<file path="src/rtl/affine_systolic_pe.sv">
// affine_systolic_pe: Gotoh affine-gap systolic cell; tracks the best local score and the index where it occurred.
// 1-cycle latency on all outputs; no backpressure, so downstream must accept every valid_out.
module affine_systolic_pe #(
    parameter int SCORE_WIDTH  = 10,
    parameter int LETTER_WIDTH = 2,
    parameter int SOURCE_WIDTH = 2,
    parameter int IDX_WIDTH    = 10,
    parameter int MATCH        = 3,
    parameter int MISMATCH     = 3,
    parameter int GAP_OPEN     = 4,
    parameter int GAP_EXTEND   = 1
) (
    input  logic                    clk,
    input  logic                    rst,
    input  logic                    load_query,
    input  logic [LETTER_WIDTH-1:0] query_in,
    input  logic                    start,
    input  logic                    valid_in,
    input  logic [LETTER_WIDTH-1:0] db_in,
    input  logic [SCORE_WIDTH-1:0]  h_in,
    input  logic [SCORE_WIDTH-1:0]  f_in,
    output logic                    valid_out,
    output logic [LETTER_WIDTH-1:0] db_out,
    output logic [SCORE_WIDTH-1:0]  h_out,
    output logic [SCORE_WIDTH-1:0]  f_out,
    output logic [SOURCE_WIDTH-1:0] source,
    output logic                    zero_score_bit,
    output logic [SCORE_WIDTH-1:0]  best_score,
    output logic [IDX_WIDTH-1:0]    best_idx
);

    typedef logic [SCORE_WIDTH:0]   ext_t;
    typedef logic [SCORE_WIDTH-1:0] score_t;

    localparam score_t                  SCORE_MAX = '1;
    localparam logic [IDX_WIDTH-1:0]    IDX_MAX   = '1;
    localparam logic [IDX_WIDTH-1:0]    IDX_ONE   = {{(IDX_WIDTH-1){1'b0}}, 1'b1};
    localparam logic [SOURCE_WIDTH-1:0] SRC_ZERO  = SOURCE_WIDTH'(0);
    localparam logic [SOURCE_WIDTH-1:0] SRC_DIAG  = SOURCE_WIDTH'(1);
    localparam logic [SOURCE_WIDTH-1:0] SRC_TOP   = SOURCE_WIDTH'(2);
    localparam logic [SOURCE_WIDTH-1:0] SRC_LEFT  = SOURCE_WIDTH'(3);

    // The sign bit of the widened difference marks an underflow, which floors to zero.
    function automatic score_t sub_floor(input score_t a, input ext_t b);
        ext_t d;
        d = {1'b0, a} - b;
        return d[SCORE_WIDTH] ? '0 : d[SCORE_WIDTH-1:0];
    endfunction

    function automatic score_t max2(input score_t a, input score_t b);
        return (a >= b) ? a : b;
    endfunction

    logic [LETTER_WIDTH-1:0] r_query;
    score_t                  r_h_prev;
    score_t                  r_e_prev;
    score_t                  r_diag;
    logic [IDX_WIDTH-1:0]    r_idx;
    score_t                  r_best;
    logic [IDX_WIDTH-1:0]    r_best_idx;
    logic                    r_valid;
    logic [LETTER_WIDTH-1:0] r_db;
    score_t                  r_h;
    score_t                  r_f;
    logic [SOURCE_WIDTH-1:0] r_src;
    logic                    r_zero;

    // start clears state ahead of the cell computed in the same cycle.
    score_t               w_h_prev;
    score_t               w_e_prev;
    score_t               w_diag;
    logic [IDX_WIDTH-1:0] w_idx;
    score_t               w_best;
    logic [IDX_WIDTH-1:0] w_best_idx;
    ext_t                 w_sum;
    score_t               w_d;
    score_t               w_e;
    score_t               w_f;
    score_t               w_h;
    logic [SOURCE_WIDTH-1:0] w_src;

    assign w_h_prev   = start ? '0 : r_h_prev;
    assign w_e_prev   = start ? '0 : r_e_prev;
    assign w_diag     = start ? '0 : r_diag;
    assign w_idx      = start ? '0 : r_idx;
    assign w_best     = start ? '0 : r_best;
    assign w_best_idx = start ? '0 : r_best_idx;

    assign w_sum = {1'b0, w_diag} + ext_t'(MATCH);
    assign w_e   = max2(sub_floor(w_h_prev, ext_t'(GAP_OPEN)), sub_floor(w_e_prev, ext_t'(GAP_EXTEND)));
    assign w_f   = max2(sub_floor(h_in, ext_t'(GAP_OPEN)), sub_floor(f_in, ext_t'(GAP_EXTEND)));
    assign w_d   = (r_query == db_in) ? (w_sum[SCORE_WIDTH] ? SCORE_MAX : w_sum[SCORE_WIDTH-1:0])
                                      : sub_floor(w_diag, ext_t'(MISMATCH));
    assign w_h   = max2(w_d, max2(w_f, w_e));

    always_comb begin
        w_src = SRC_LEFT;
        if (w_h == '0)       w_src = SRC_ZERO;
        else if (w_h == w_d) w_src = SRC_DIAG;
        else if (w_h == w_f) w_src = SRC_TOP;
    end

    always_ff @(posedge clk) begin
        if (rst) begin
            r_query    <= '0;
            r_h_prev   <= '0;
            r_e_prev   <= '0;
            r_diag     <= '0;
            r_idx      <= '0;
            r_best     <= '0;
            r_best_idx <= '0;
            r_valid    <= 1'b0;
            r_db       <= '0;
            r_h        <= '0;
            r_f        <= '0;
            r_src      <= '0;
            r_zero     <= 1'b0;
        end else begin
            if (load_query) r_query <= query_in;
            r_valid <= valid_in;
            if (valid_in) begin
                r_db     <= db_in;
                r_h      <= w_h;
                r_f      <= w_f;
                r_src    <= w_src;
                r_zero   <= (w_h == '0);
                r_h_prev <= w_h;
                r_e_prev <= w_e;
                r_diag   <= h_in;
                r_idx    <= (w_idx == IDX_MAX) ? w_idx : w_idx + IDX_ONE;
                if (w_h > w_best) begin
                    r_best     <= w_h;
                    r_best_idx <= w_idx;
                end else begin
                    r_best     <= w_best;
                    r_best_idx <= w_best_idx;
                end
            end else if (start) begin
                r_h_prev   <= '0;
                r_e_prev   <= '0;
                r_diag     <= '0;
                r_idx      <= '0;
                r_best     <= '0;
                r_best_idx <= '0;
            end
        end
    end

    assign valid_out      = r_valid;
    assign db_out         = r_db;
    assign h_out          = r_h;
    assign f_out          = r_f;
    assign source         = r_src;
    assign zero_score_bit = r_zero;
    assign best_score     = r_best;
    assign best_idx       = r_best_idx;

endmodule

</file>
<file path="config.mk">
export PLATFORM = ihp-sg13g2
export DESIGN_NAME = affine_systolic_pe
export DESIGN_NICKNAME = d
export VERILOG_FILES = /design/src/rtl/affine_systolic_pe.sv
export SDC_FILE = /design/constraint.sdc
export NUM_CORES = 1
export LEC_CHECK = 0
export ABC_AREA = 1
export BUFFER_PORTS_ARGS = -buffer_cell sg13g2_buf_2
export CAP_MARGIN = 20
export CORE_MARGIN = 20
export CORE_UTILIZATION = 35
export DETAILED_ROUTE_END_ITERATION = 16
export SYNTH_ARGS = -nofsm -noshare
export SYNTH_HDL_FRONTEND = slang
export SYNTH_SLANG_ARGS = --single-unit
</file>
<file path="constraint.sdc">
create_clock -name clk -period 7 [get_ports clk]
set_input_delay 1.4 -clock clk [delete_from_list [all_inputs] [get_ports clk]]
set_output_delay 1.4 -clock clk [all_outputs]
set_load 0.01 [all_outputs]
</file>
# Word-level counts from Yosys, hierarchy flattened
# Cells that the tools add are included.
# Widths: inputs -> output; s select.
dict set report word_totals {
  register_bits 88
  output_inout_bits 46
}
dict set report classes {
  add_sub_neg 7
  order_cmp 5
  eq_ne 4
  muxes 29
  n_reduce_logical 1
}
# cell n
set ops {}
lappend ops {{$mux 10} 26}
lappend ops {{$ge 10x10->1} 4}
lappend ops {{$sub 10x1->11 const B} 2}
lappend ops {{$sub 10x3->11 const B} 2}
lappend ops {{$eq 10x10->1} 2}
lappend ops {{$add 10x2->11 const B} 1}
lappend ops {{$sub 10x2->11 const B} 1}
lappend ops {{$add 10x1->10 const B} 1}
lappend ops {{$eq 10x10->1 const B} 1}
lappend ops {{$gt 10x10->1} 1}
lappend ops {{$logic_not 10->1} 1}
lappend ops {{$mux 2} 2}
lappend ops {{$eq 2x2->1} 1}
lappend ops {{$mux 1} 1}

# Longest topological paths before layout
# Gate-level depths: netlist of the first run.
dict set report logic_depth {
  depth_word 13
  mapped_depth 64
  mapped_depth_nobuf 59
}

# Worst setup path before layout of the first run
# No wires, ideal clock.
dict set report synth_path {
  kind {input to register}
  from {input port start}
  to {register r_best[5], in the netlist best_score[5]}
  setup_ns 0.119
  arrival_ns 5.183
  t_required_ns 6.881
  slack_ns 1.698
  stages 60
  path_cell_list {buf_8 inv_8 buf_16 o21ai_1 nand4_1 nor3_2 nand4_1 buf_4 nand2_2 nor2b_1 nor2_2 nand2_2 nand2_2 nand2_2 nand2_1 nand2_2 nand2_2 nand2_2 (+24 left out) nand2_2 buf_8 nand2_2 buf_8 nand2_2 nand2_2 nand2_2 o21ai_1 nor2_2 nand2_2 nor2_2 nand2b_2 nand2_2 nand2_2 buf_8 buf_8 nand2_1 nor2b_2}
}
dict set report synth_between {
  elab_chain_len 12
}
# item line
set synth_lines {}
lappend synth_lines {{from (decl)} 17} ;# input logic start,
lappend synth_lines {{$mux 10} --}
lappend synth_lines {{$sub 10x3->11 / $sub 10x1->11 (equally long branches)} 46} ;# d = {1'b0, a} - b;
lappend synth_lines {{$mux 10} 47} ;# return d[SCORE_WIDTH] ? '0 : d[SCORE_WIDTH-1:0];
lappend synth_lines {{$ge 10x10->1} 51} ;# return (a >= b) ? a : b;
lappend synth_lines {{$mux 10} 51}
lappend synth_lines {{$ge 10x10->1} 51}
lappend synth_lines {{$mux 10} 51}
lappend synth_lines {{$ge 10x10->1} 51}
lappend synth_lines {{$mux 10} 51}
lappend synth_lines {{$gt 10x10->1} 131} ;# if (w_h > w_best) begin
lappend synth_lines {{$mux 10} 131}
lappend synth_lines {{$mux 10 *} 121} ;# if (valid_in) begin
lappend synth_lines {{to (signal assigned)} 132} ;# r_best <= w_h;
lappend synth_lines {{to (signal assigned)} 135} ;# r_best <= w_best;
lappend synth_lines {{to (decl)} 59} ;# score_t r_best;
# Every way passes the cells marked *; elsewhere a longest branch is shown, timed or not.
# A chain may end at the register's enable or synchronous reset.

# Final worst setup path of the first run
dict set report layout_path {
  from {input port f_in[1]}
  to {register r_best[5], in the netlist best_score[5]}
}
dict set report layout_between {
  elab_chain_len 11
}
# item line
set layout_lines {}
lappend layout_lines {{from (decl)} 21} ;# input logic [SCORE_WIDTH-1:0] f_in,
lappend layout_lines {{$sub 10x1->11 *} 46}
lappend layout_lines {{$mux 10 *} 47}
lappend layout_lines {{$ge 10x10->1} 51}
lappend layout_lines {{$mux 10 *} 51}
lappend layout_lines {{$ge 10x10->1} 51}
lappend layout_lines {{$mux 10 *} 51}
lappend layout_lines {{$ge 10x10->1} 51}
lappend layout_lines {{$mux 10 *} 51}
lappend layout_lines {{$gt 10x10->1} 131}
lappend layout_lines {{$mux 10 *} 131}
lappend layout_lines {{$mux 10 *} 121}
# Marks and branches as above.

==> run_results.csv, run 1 <==
group,metric,value,unit
power_and_ir_drop,seq_power_share,0.346,
worst_setup_path,cp-end-kind,"flip-flop",
sta,tightest_slew,473,ps
routing,drtAntennaViolNets,0,
yosys,synth_most_common_cell,"nand2_1",
worst_setup_path,regToRegStartpoint,"r_e_prev[1]",
routing,vias_per_cell,5.25,
clock_network,insertion_delay,310,ps
grt,grt_pass1_wl,41.2,mm
floorplan,core,0.0339,mm2
floorplan,die_w,227,um
power_and_ir_drop,p_int,0.00148,W
placed_design,pre_cts_slack,584,ps
routing,first_pass_iters,4,
clock_network,cts.sinks,88,
worst_setup_path,critPathKind,"in2reg",
yosys,synth_top_area_cell,"dfrbpq_1",
routing,first_iter_violations,274,
outcome,violations,"max-fanout violations",
yosys,synthTopCellsByArea,"dfrbpq_1 35%, nand2_1 16%, inv_1 6.8%",
run,drv_cap,0,
clock_network,hold_buffers,0,
worst_setup_path,cp-start-kind,"input pin",
sta,fin_skew,9.41,ps
worst_setup_path,crit_buf_inv,7,
worst_setup_path,rr_worst_depth,55,
clock_network,cts.clk_slew.worst_paths,30,ps
worst_setup_path,r2r_end,"best_score[5]",
power_and_ir_drop,p_per_area,166,mW/mm2
clock_network,cts_resized,0,
grt,overflow,0,
worst_setup_path,cp_top_family,"simple AND/OR/NAND/NOR gates",
power_and_ir_drop,p_leak,1280,nW
sta,slew_violations,0,
clock_network,cts_buffers,17,
cells_and_area,area_growth,14.7,%
placed_design,port_buffers,74,
power_and_ir_drop,clock_power_share,0.219,
floorplan,std_cell_rows,48,
worst_setup_path,crit_start,"f_in[1]",
cells_and_area,nets,1236,
worst_setup_path,r2r_slack,2020,ps
clock_network,cts_buffer_depth,2,
sta,drv_fanout,1,
floorplan,num_io_pins,75,
routing,avgRoutedWirePerCell,21.3,um
worst_setup_path,arrival,6330,ps
power_and_ir_drop,comb_power_share,0.435,
yosys,ys_ff_latch,88,
sta,final.setup.tns,0,ps
floorplan,dieArea,0.0516,mm2
floorplan,die_h,227,um
min_path,hold_depth,2,
sta,hold_viol_final,0,
sta,clock.fmax,163,MHz
yosys,synth.avg_cell_area,11.9,um2
worst_setup_path,cpMostUsedCell,"nand2_2",
sta,max_slew_margin,0.811,
power_and_ir_drop,netSwitchingFraction,0.366,
yosys,synth_commonest_cells,"268 x nand2_1, 154 x inv_1, 89 x o21ai_1, 88 x dfrbpq_1, 86 x nor2_1",
worst_setup_path,cpMaxStageDelayCell,"nand4_1",
worst_setup_path,crit_required,7200,ps
cells_and_area,diodes,0,
yosys,synth_warnings,1,
yosys,synth_ff_type,"dfrbpq_1",
cells_and_area,nFillCells,2275,
sta,fin_crit_sh,0.877,
sta,period_minus_slack,6140,ps
yosys,ys_seq_area_frac,0.352,
clock_network,h-tree-depth,4,
routing,drt-total-wl,25.9,mm
clock_network,post-cts-setup-buffers,0,
power_and_ir_drop,irDropWorstVdd,4.45,mV
routing,vias,6366,
grt,grt_max_degree,17,
placed_design,gp_congestion,0.520,
power_and_ir_drop,switching_power,0.000852,W
floorplan,start_util,0.362,
yosys,synth_cell_types,35,
grt,antenna_found_initial,0,
grt,grt_use_total,0.0691,
clock_network,cts-root-buf,"buf_8",
cells_and_area,post_route_cells_drive_above_1_share,0.144,
sta,finalSetupViolations,0,
yosys,netlist_area,0.0123,mm2
sta,rsz0062_at_grt,"false",
yosys,syn_inst,1027,
placed_design,dp_hpwl,21.4,mm
yosys,synth_top_area_share,0.352,
min_path,hold_end,"f_out[4]",
clock_network,cts_tree,"done",
min_path,hold_path_startpoint,"f_out[4]",
outcome,status,"finished with violations",
worst_setup_path,path_max_fanout,8,
floorplan,tapCellCount,0,
worst_setup_path,slowest_delay,280,ps
min_path,hold_path_class,"reg2reg",
grt,grt_pass1_vias,6562,
sta,finalWorstSetupSlack,861,ps
routing,drc,0,
[per-stage QoR]
stage	total power, W	std cells	area [um2]	hold WS (ps)	utilization
6_report	0.00233	1213	14100	285	0.415
5_1_grt	0.00248	1213	14100	299	0.415
4_1_cts	0.00233	1213	14100	291	0.415
3_5_place_dp	0.00181	1188	13300	282	0.392
3_3_place_gp	0.00180	1188	13300	281	0.392
2_1_floorplan	0.00161	1114	12900	276	-
[worst max path at each step]
stage                         end  cells after the start
CTS                 best_score[7]                     58
detailed placement  best_score[5]                     58
floorplan           best_score[5]                     60
finish              best_score[5]                     56
global route        best_score[2]                     58
global placement    best_score[5]                     56
[per-layer routing]
metal / GRT usage / wire, um
Metal2: 0.172 / 13900
Metal3: 0.111 / 11500
Metal4: 0 / 548
Metal5: 0 / 5
[sequential cells by signal (all words and copies together) (netlist names)]
register,count
r_diag,10
valid_out,1
db_out,2
best_score,10
source,2
f_out,10
r_h_prev,10
zero_score_bit,1
r_idx,10
best_idx,10
h_out,10
r_e_prev,10
r_query,2
[layout make-up]
| cell class | instances | area [um2] | share of cell area |
|---|---|---|---|
| clock buffers | 17 | 749 | 0.0533 |
| clock inverters | 8 | 43.5 | 0.00310 |
| repair buffers | 114 | 962 | 0.0684 |
| flip-flops and latches | 88 | 4310 | 0.307 |
| tie cells | 88 | 639 | 0.0454 |
| multi-input cells | 740 | 6470 | 0.460 |
| inverters | 158 | 882 | 0.0627 |
[worst min-delay path: stages (launching register included)]
cell,delay (ps)
dfrbpq_1,170
nand2_1,40
o21ai_1,40
[layout by cell type, fill, tap and decap left out, types with 40 or more instances in the layout]
cell type	instances
nand3_1	75
dfrbpq_1	88
tiehi	88
o21ai_1	89
inv_1	162
buf_1	40
nand2_1	268
nand2_2	56
nor2_1	86
buf_2	74
[cells by family (layout without fill, tap and decap cells)]
group,count (synthesis),count (layout),share of synthesized area
simple gates,570,570,0.386
buf+inv,198,297,0.120
compound gates,144,144,0.111
flops,88,88,0.352
xor+xnor,26,26,0.0308
other cells,1,88,0.000592
[power by group through the flow]
stage          combinational [W]  clock [W]  sequential (W)
2_1_floorplan           0.000792          0        0.000818
3_3_place_gp            0.000991          0        0.000813
3_5_place_dp            0.000996          0        0.000814
4_1_cts                  0.00100   0.000521        0.000808
5_1_grt                  0.00113   0.000543        0.000813
6_report                 0.00101   0.000510        0.000807
Note: power is estimated with default switching activity, not from simulation.
==> run 2: changes to the inputs <==
GPL_TIMING_DRIVEN = 0   (was not set)
PLACE_DENSITY = 0.5   (was not set)
==> run_results.csv, run 2 (synthesis results as in run 1) <==
group,metric,value,unit
outcome,status,"finished with violations",
outcome,violations,"max-fanout violations",
grt,grt_pass1_vias,6699,
routing,wl_metal2,14.3,mm
floorplan,start_util,0.362,
clock_network,insertion_delay,320,ps
placed_design,place_area,0.0138,mm2
power_and_ir_drop,irDropWorstVdd,8.33,mV
routing,first_iter_violations,235,
routing,dr_wl_metal4,549,um
sta,finalWorstSetupSlack,517,ps
clock_network,cts.clk_slew.worst_paths,30,ps
floorplan,die_h,227,um
power_and_ir_drop,p_per_area,165,mW/mm2
floorplan,std_cell_rows,48,
sta,final.setup.tns,0,ps
power_and_ir_drop,p_int,0.00155,W
worst_setup_path,slowest_delay,150,ps
power_and_ir_drop,seq_power_share,0.332,
routing,drt-total-wl,27.9,mm
worst_setup_path,crit_start,"start",
sta,clock.fmax,154,MHz
cells_and_area,final_area,0.0147,mm2
grt,overflow,0,
cells_and_area,layout_commonest_cell,"nand2_1",
sta,fin_crit_sh,0.926,
sta,slew_violations,0,
worst_setup_path,regToRegStartpoint,"r_e_prev[1]",
sta,tightest_slew,317,ps
sta,hold_viol_final,0,
clock_network,cts-root-buf,"buf_8",
power_and_ir_drop,p_leak,1240,nW
min_path,hold_path_class,"reg2reg",
clock_network,h-tree-depth,4,
routing,drc,0,
worst_setup_path,arrival,6670,ps
floorplan,dieArea,0.0516,mm2
placed_design,port_buffers,71,
worst_setup_path,cp-start-kind,"input pin",
sta,timing.hold.ws,287,ps
clock_network,hold_buffers,0,
worst_setup_path,cp-endpoint,"best_score[7]",
worst_setup_path,cp-end-kind,"flip-flop",
worst_setup_path,r2r_end,"best_score[7]",
cells_and_area,nets,1285,
grt,grt_use_total,0.0727,
grt,grt_pass1_wl,42.6,mm
floorplan,die_w,227,um
sta,max_slew_margin,0.873,
cells_and_area,diodes,0,
routing,vias,6542,
placed_design,gp_congestion,0.504,
clock_network,cts_tree,"done",
placed_design,dp_hpwl,22.9,mm
power_and_ir_drop,clock_power_share,0.214,
power_and_ir_drop,netSwitchingFraction,0.360,
sta,rsz0062_at_grt,"false",
clock_network,cts_buffer_depth,2,
routing,drtAntennaViolNets,0,
routing,wl_metal3,13.0,mm
floorplan,num_io_pins,75,
clock_network,cts.sinks,88,
sta,finalSetupViolations,0,
worst_setup_path,critPathKind,"in2reg",
worst_setup_path,r2r_slack,1600,ps
power_and_ir_drop,comb_power_share,0.454,
power_and_ir_drop,switching_power,0.000875,W
worst_setup_path,crit_required,7180,ps
sta,fin_skew,29.8,ps
placed_design,pre_cts_slack,-439,ps
grt,grt_max_degree,17,
cells_and_area,final_cell_mix,"266 x nand2_1, 162 x inv_1, 89 x buf_2, 89 x o21ai_1",
worst_setup_path,rr_worst_depth,60,
clock_network,cts_buffers,17,
routing,vias_per_cell,5.18,
run,drv_cap,0,
grt,antenna_found_initial,0,
routing,avgRoutedWirePerCell,22.1,um
sta,period_minus_slack,6480,ps
routing,first_pass_iters,4,
worst_setup_path,path_max_fanout,8,
worst_setup_path,cpMaxStageDelayCell,"nand4_1",
worst_setup_path,cpMostUsedCell,"nand2_2",
cells_and_area,area_growth,20.2,%
cells_and_area,post_route_cells_drive_above_1_share,0.169,
floorplan,core,0.0339,mm2
cells_and_area,final_util,0.435,
floorplan,tapCellCount,0,
sta,drv_fanout,1,
==> run 2: worst min-delay path by stage <==
stage | from | end | slack, ps | depth (start not counted)
2_1_floorplan | r_e_prev[4] | r_e_prev[4] | 280 | 2
3_3_place_gp | source[1] | source[1] | 280 | 2
3_5_place_dp | f_out[0] | f_out[0] | 280 | 2
4_1_cts | f_out[0] | f_out[0] | 290 | 2
5_1_grt | source[1] | source[1] | 310 | 2
6_report | f_out[0] | f_out[0] | 290 | 2
==> run 2: layer usage <==
metal / global-route usage / vias to the layer above / share of wire
Metal4: 0 / 0 / 0.020
Metal5: 0 / - / 0
Metal3: 0.126 / 88 / 0.47
Metal1: - / 3641 / -
Metal2: 0.169 / 2813 / 0.51
==> run 2: worst max-delay path: cells and delay by family <==
kind                   cells  cell delay [ps]
AO/OA/AOI/OAI              3              370
XOR/XNOR                   1              120
buffers and inverters     20             2010
AND/OR/NAND/NOR           40             2710
==> run 2: power groups by stage <==
stage	registers, W	logic, W	clock network, W
finish	0.000805	0.00110	0.000519
global route	0.000812	0.00123	0.000554
CTS	0.000807	0.00107	0.000532
detailed placement	0.000813	0.00106	0
global placement	0.000812	0.00105	0
floorplan	0.000818	0.000792	0
==> run 2: final cells by class <==
cell class | instances | area [um2]
flip-flops and latches | 88 | 4310
multi-input cells | 740 | 6480
tie cells | 88 | 639
plain buffers | 40 | 586
fillers | 2260 | 19100
repair buffers | 123 | 1050
clock buffers | 17 | 749
inverters | 158 | 882
clock inverters | 8 | 43.5
==> run 2: timing repair <==
action | 4_1_cts | 5_1_grt
setup buffers | 2 | 19
setup endpoints to repair | 8 | 18
pin swaps | 1 | 7
hold endpoints to repair | 0 | 0
gates resized for setup | 1 | 10
==> run 2: through the flow <==
stage | power (W) | cells
finish | 0.00243 | 1262
global route | 0.00259 | 1262
CTS | 0.00241 | 1243
detailed placement | 0.00187 | 1216
global placement | 0.00186 | 1185
floorplan | 0.00161 | 1114
==> run 3: changes to the inputs <==
MAX_ROUTING_LAYER = Metal4   (was not set)
==> run_results.csv, run 3 (synthesis results as in run 1) <==
group,metric,value,unit
outcome,status,"finished with violations",
outcome,violations,"max-fanout violations",
min_path,hold_end,"f_out[0]",
worst_setup_path,critPathKind,"in2reg",
clock_network,cts_tree,"done",
floorplan,tapCellCount,0,
worst_setup_path,cpMaxStageDelayCell,"nand4_1",
routing,first_pass_iters,4,
worst_setup_path,r2r_end,"best_score[2]",
power_and_ir_drop,p_leak,1240,nW
clock_network,h-tree-depth,4,
cells_and_area,finalNonFillerCells,1264,
routing,drc,0,
routing,vias,6550,
grt,overflow,0,
floorplan,core,0.0339,mm2
worst_setup_path,path_max_fanout,8,
sta,fin_crit_sh,0.935,
min_path,hold_depth,2,
sta,fin_skew,5.79,ps
grt,grt_use_total,0.101,
clock_network,cts_buffers,17,
sta,finalSetupViolations,0,
cells_and_area,nFillCells,2260,
routing,first_iter_violations,218,
floorplan,die_h,227,um
floorplan,std_cell_rows,48,
cells_and_area,final_util,0.435,
routing,wl_metal2,14.4,mm
run,drv_cap,0,
cells_and_area,diodes,0,
sta,clock.fmax,153,MHz
worst_setup_path,cp-end-kind,"flip-flop",
cells_and_area,layout_commonest_cell,"nand2_1",
routing,drtAntennaViolNets,0,
cells_and_area,nets,1287,
placed_design,gp_congestion,0.623,
floorplan,start_util,0.362,
grt,grt_max_degree,17,
worst_setup_path,arrival,6730,ps
routing,vias_per_cell,5.18,
cells_and_area,final_cell_mix,"266 x nand2_1, 162 x inv_1, 89 x o21ai_1",
routing,wl_metal3,13.0,mm
power_and_ir_drop,irDropWorstVdd,8.32,mV
cells_and_area,post_route_cells_drive_above_1_share,0.167,
min_path,hold_path_startpoint,"f_out[0]",
grt,grt_pass1_wl,42.6,mm
sta,max_slew_margin,0.870,
routing,avgRoutedWirePerCell,22.1,um
min_path,hold_path_class,"reg2reg",
routing,drt-total-wl,27.9,mm
worst_setup_path,rr_worst_depth,60,
clock_network,cts.clk_slew.worst_paths,30,ps
placed_design,place_area,0.0138,mm2
sta,period_minus_slack,6540,ps
clock_network,cts.sinks,88,
clock_network,cts_buffer_depth,2,
grt,antenna_found_initial,0,
cells_and_area,final_area,0.0147,mm2
worst_setup_path,slowest_delay,150,ps
sta,hold_viol_final,0,
routing,dr_wl_metal4,483,um
worst_setup_path,cp-start-kind,"input pin",
sta,drv_fanout,1,
worst_setup_path,r2r_slack,1560,ps
floorplan,dieArea,0.0516,mm2
clock_network,insertion_delay,300,ps
placed_design,dp_hpwl,22.9,mm
power_and_ir_drop,finalPower,0.00243,W
worst_setup_path,crit_required,7190,ps
placed_design,place_inst,1216,
worst_setup_path,cpMostUsedCell,"nand2_2",
floorplan,num_io_pins,75,
clock_network,cts-root-buf,"buf_8",
clock_network,hold_buffers,0,
placed_design,port_buffers,71,
cells_and_area,area_growth,20.3,%
sta,tightest_slew,327,ps
floorplan,die_w,227,um
worst_setup_path,regToRegStartpoint,"r_e_prev[1]",
grt,grt_pass1_vias,6743,
power_and_ir_drop,p_per_area,165,mW/mm2
sta,slew_violations,0,
==> run 3: report_power, final <==
part / switching (W) / internal [W] / total (W)
Clock: 0.000173 / 0.000346 / 0.000520
Sequential: 0.0000195 / 0.000786 / 0.000805
Combinational: 0.000685 / 0.000422 / 0.00111
Total: 0.000878 / 0.00155 / 0.00243
==> run 3: worst max path at each step <==
stage                  from       endpoint  slack (ps)
detailed placement    start  best_score[5]        -440
floorplan             start  best_score[5]        1700
global route        f_in[1]  best_score[4]         -20
finish                start  best_score[2]         460
global placement    f_in[1]  best_score[0]         960
CTS                   start  best_score[7]          30
==> run 3: stage by stage <==
stage          hold WS (ps)  setup slack, ps  TNS (ps)
2_1_floorplan           276             1700         0
3_3_place_gp            279              963         0
3_5_place_dp            283             -439     -4440
4_1_cts                 293             32.0         0
5_1_grt                 309            -15.3     -15.3
6_report                289              457         0
==> run 3: final cells by class <==
cell class                      count  area, um2  share of cell area
Timing Repair Buffer              125       1060              0.0718
Clock buffer                       17        749              0.0508
Inverter                          158        882              0.0598
Multi-Input combinational cell    740       6480               0.439
Buffer                             40        586              0.0397
Clock inverter                      8       43.5             0.00295
Sequential cell                    88       4310               0.292
Tie cell                           88        639              0.0433
==> run 3: critical path: cells and delay by family <==
family	cells	cell delay [ps]
buf+inv	20	2110
simple gates	40	2710
xor+xnor	1	120
compound gates	3	360
==> run 3: metal layers <==
layer | part of all wire | vias up | track usage
Metal1 | - | 3645 | -
Metal2 | 0.52 | 2820 | 0.165
Metal3 | 0.47 | 85 | 0.127
Metal4 | 0.017 | 0 | 0.00316
Metal5 | 0 | - | -
==> run 3: timing repair <==
item,CTS,global route
setup buffers,2,21
pin swaps,1,7
cloned,0,0
endpoints found under the setup margin,8,18
resized for setup,1,8
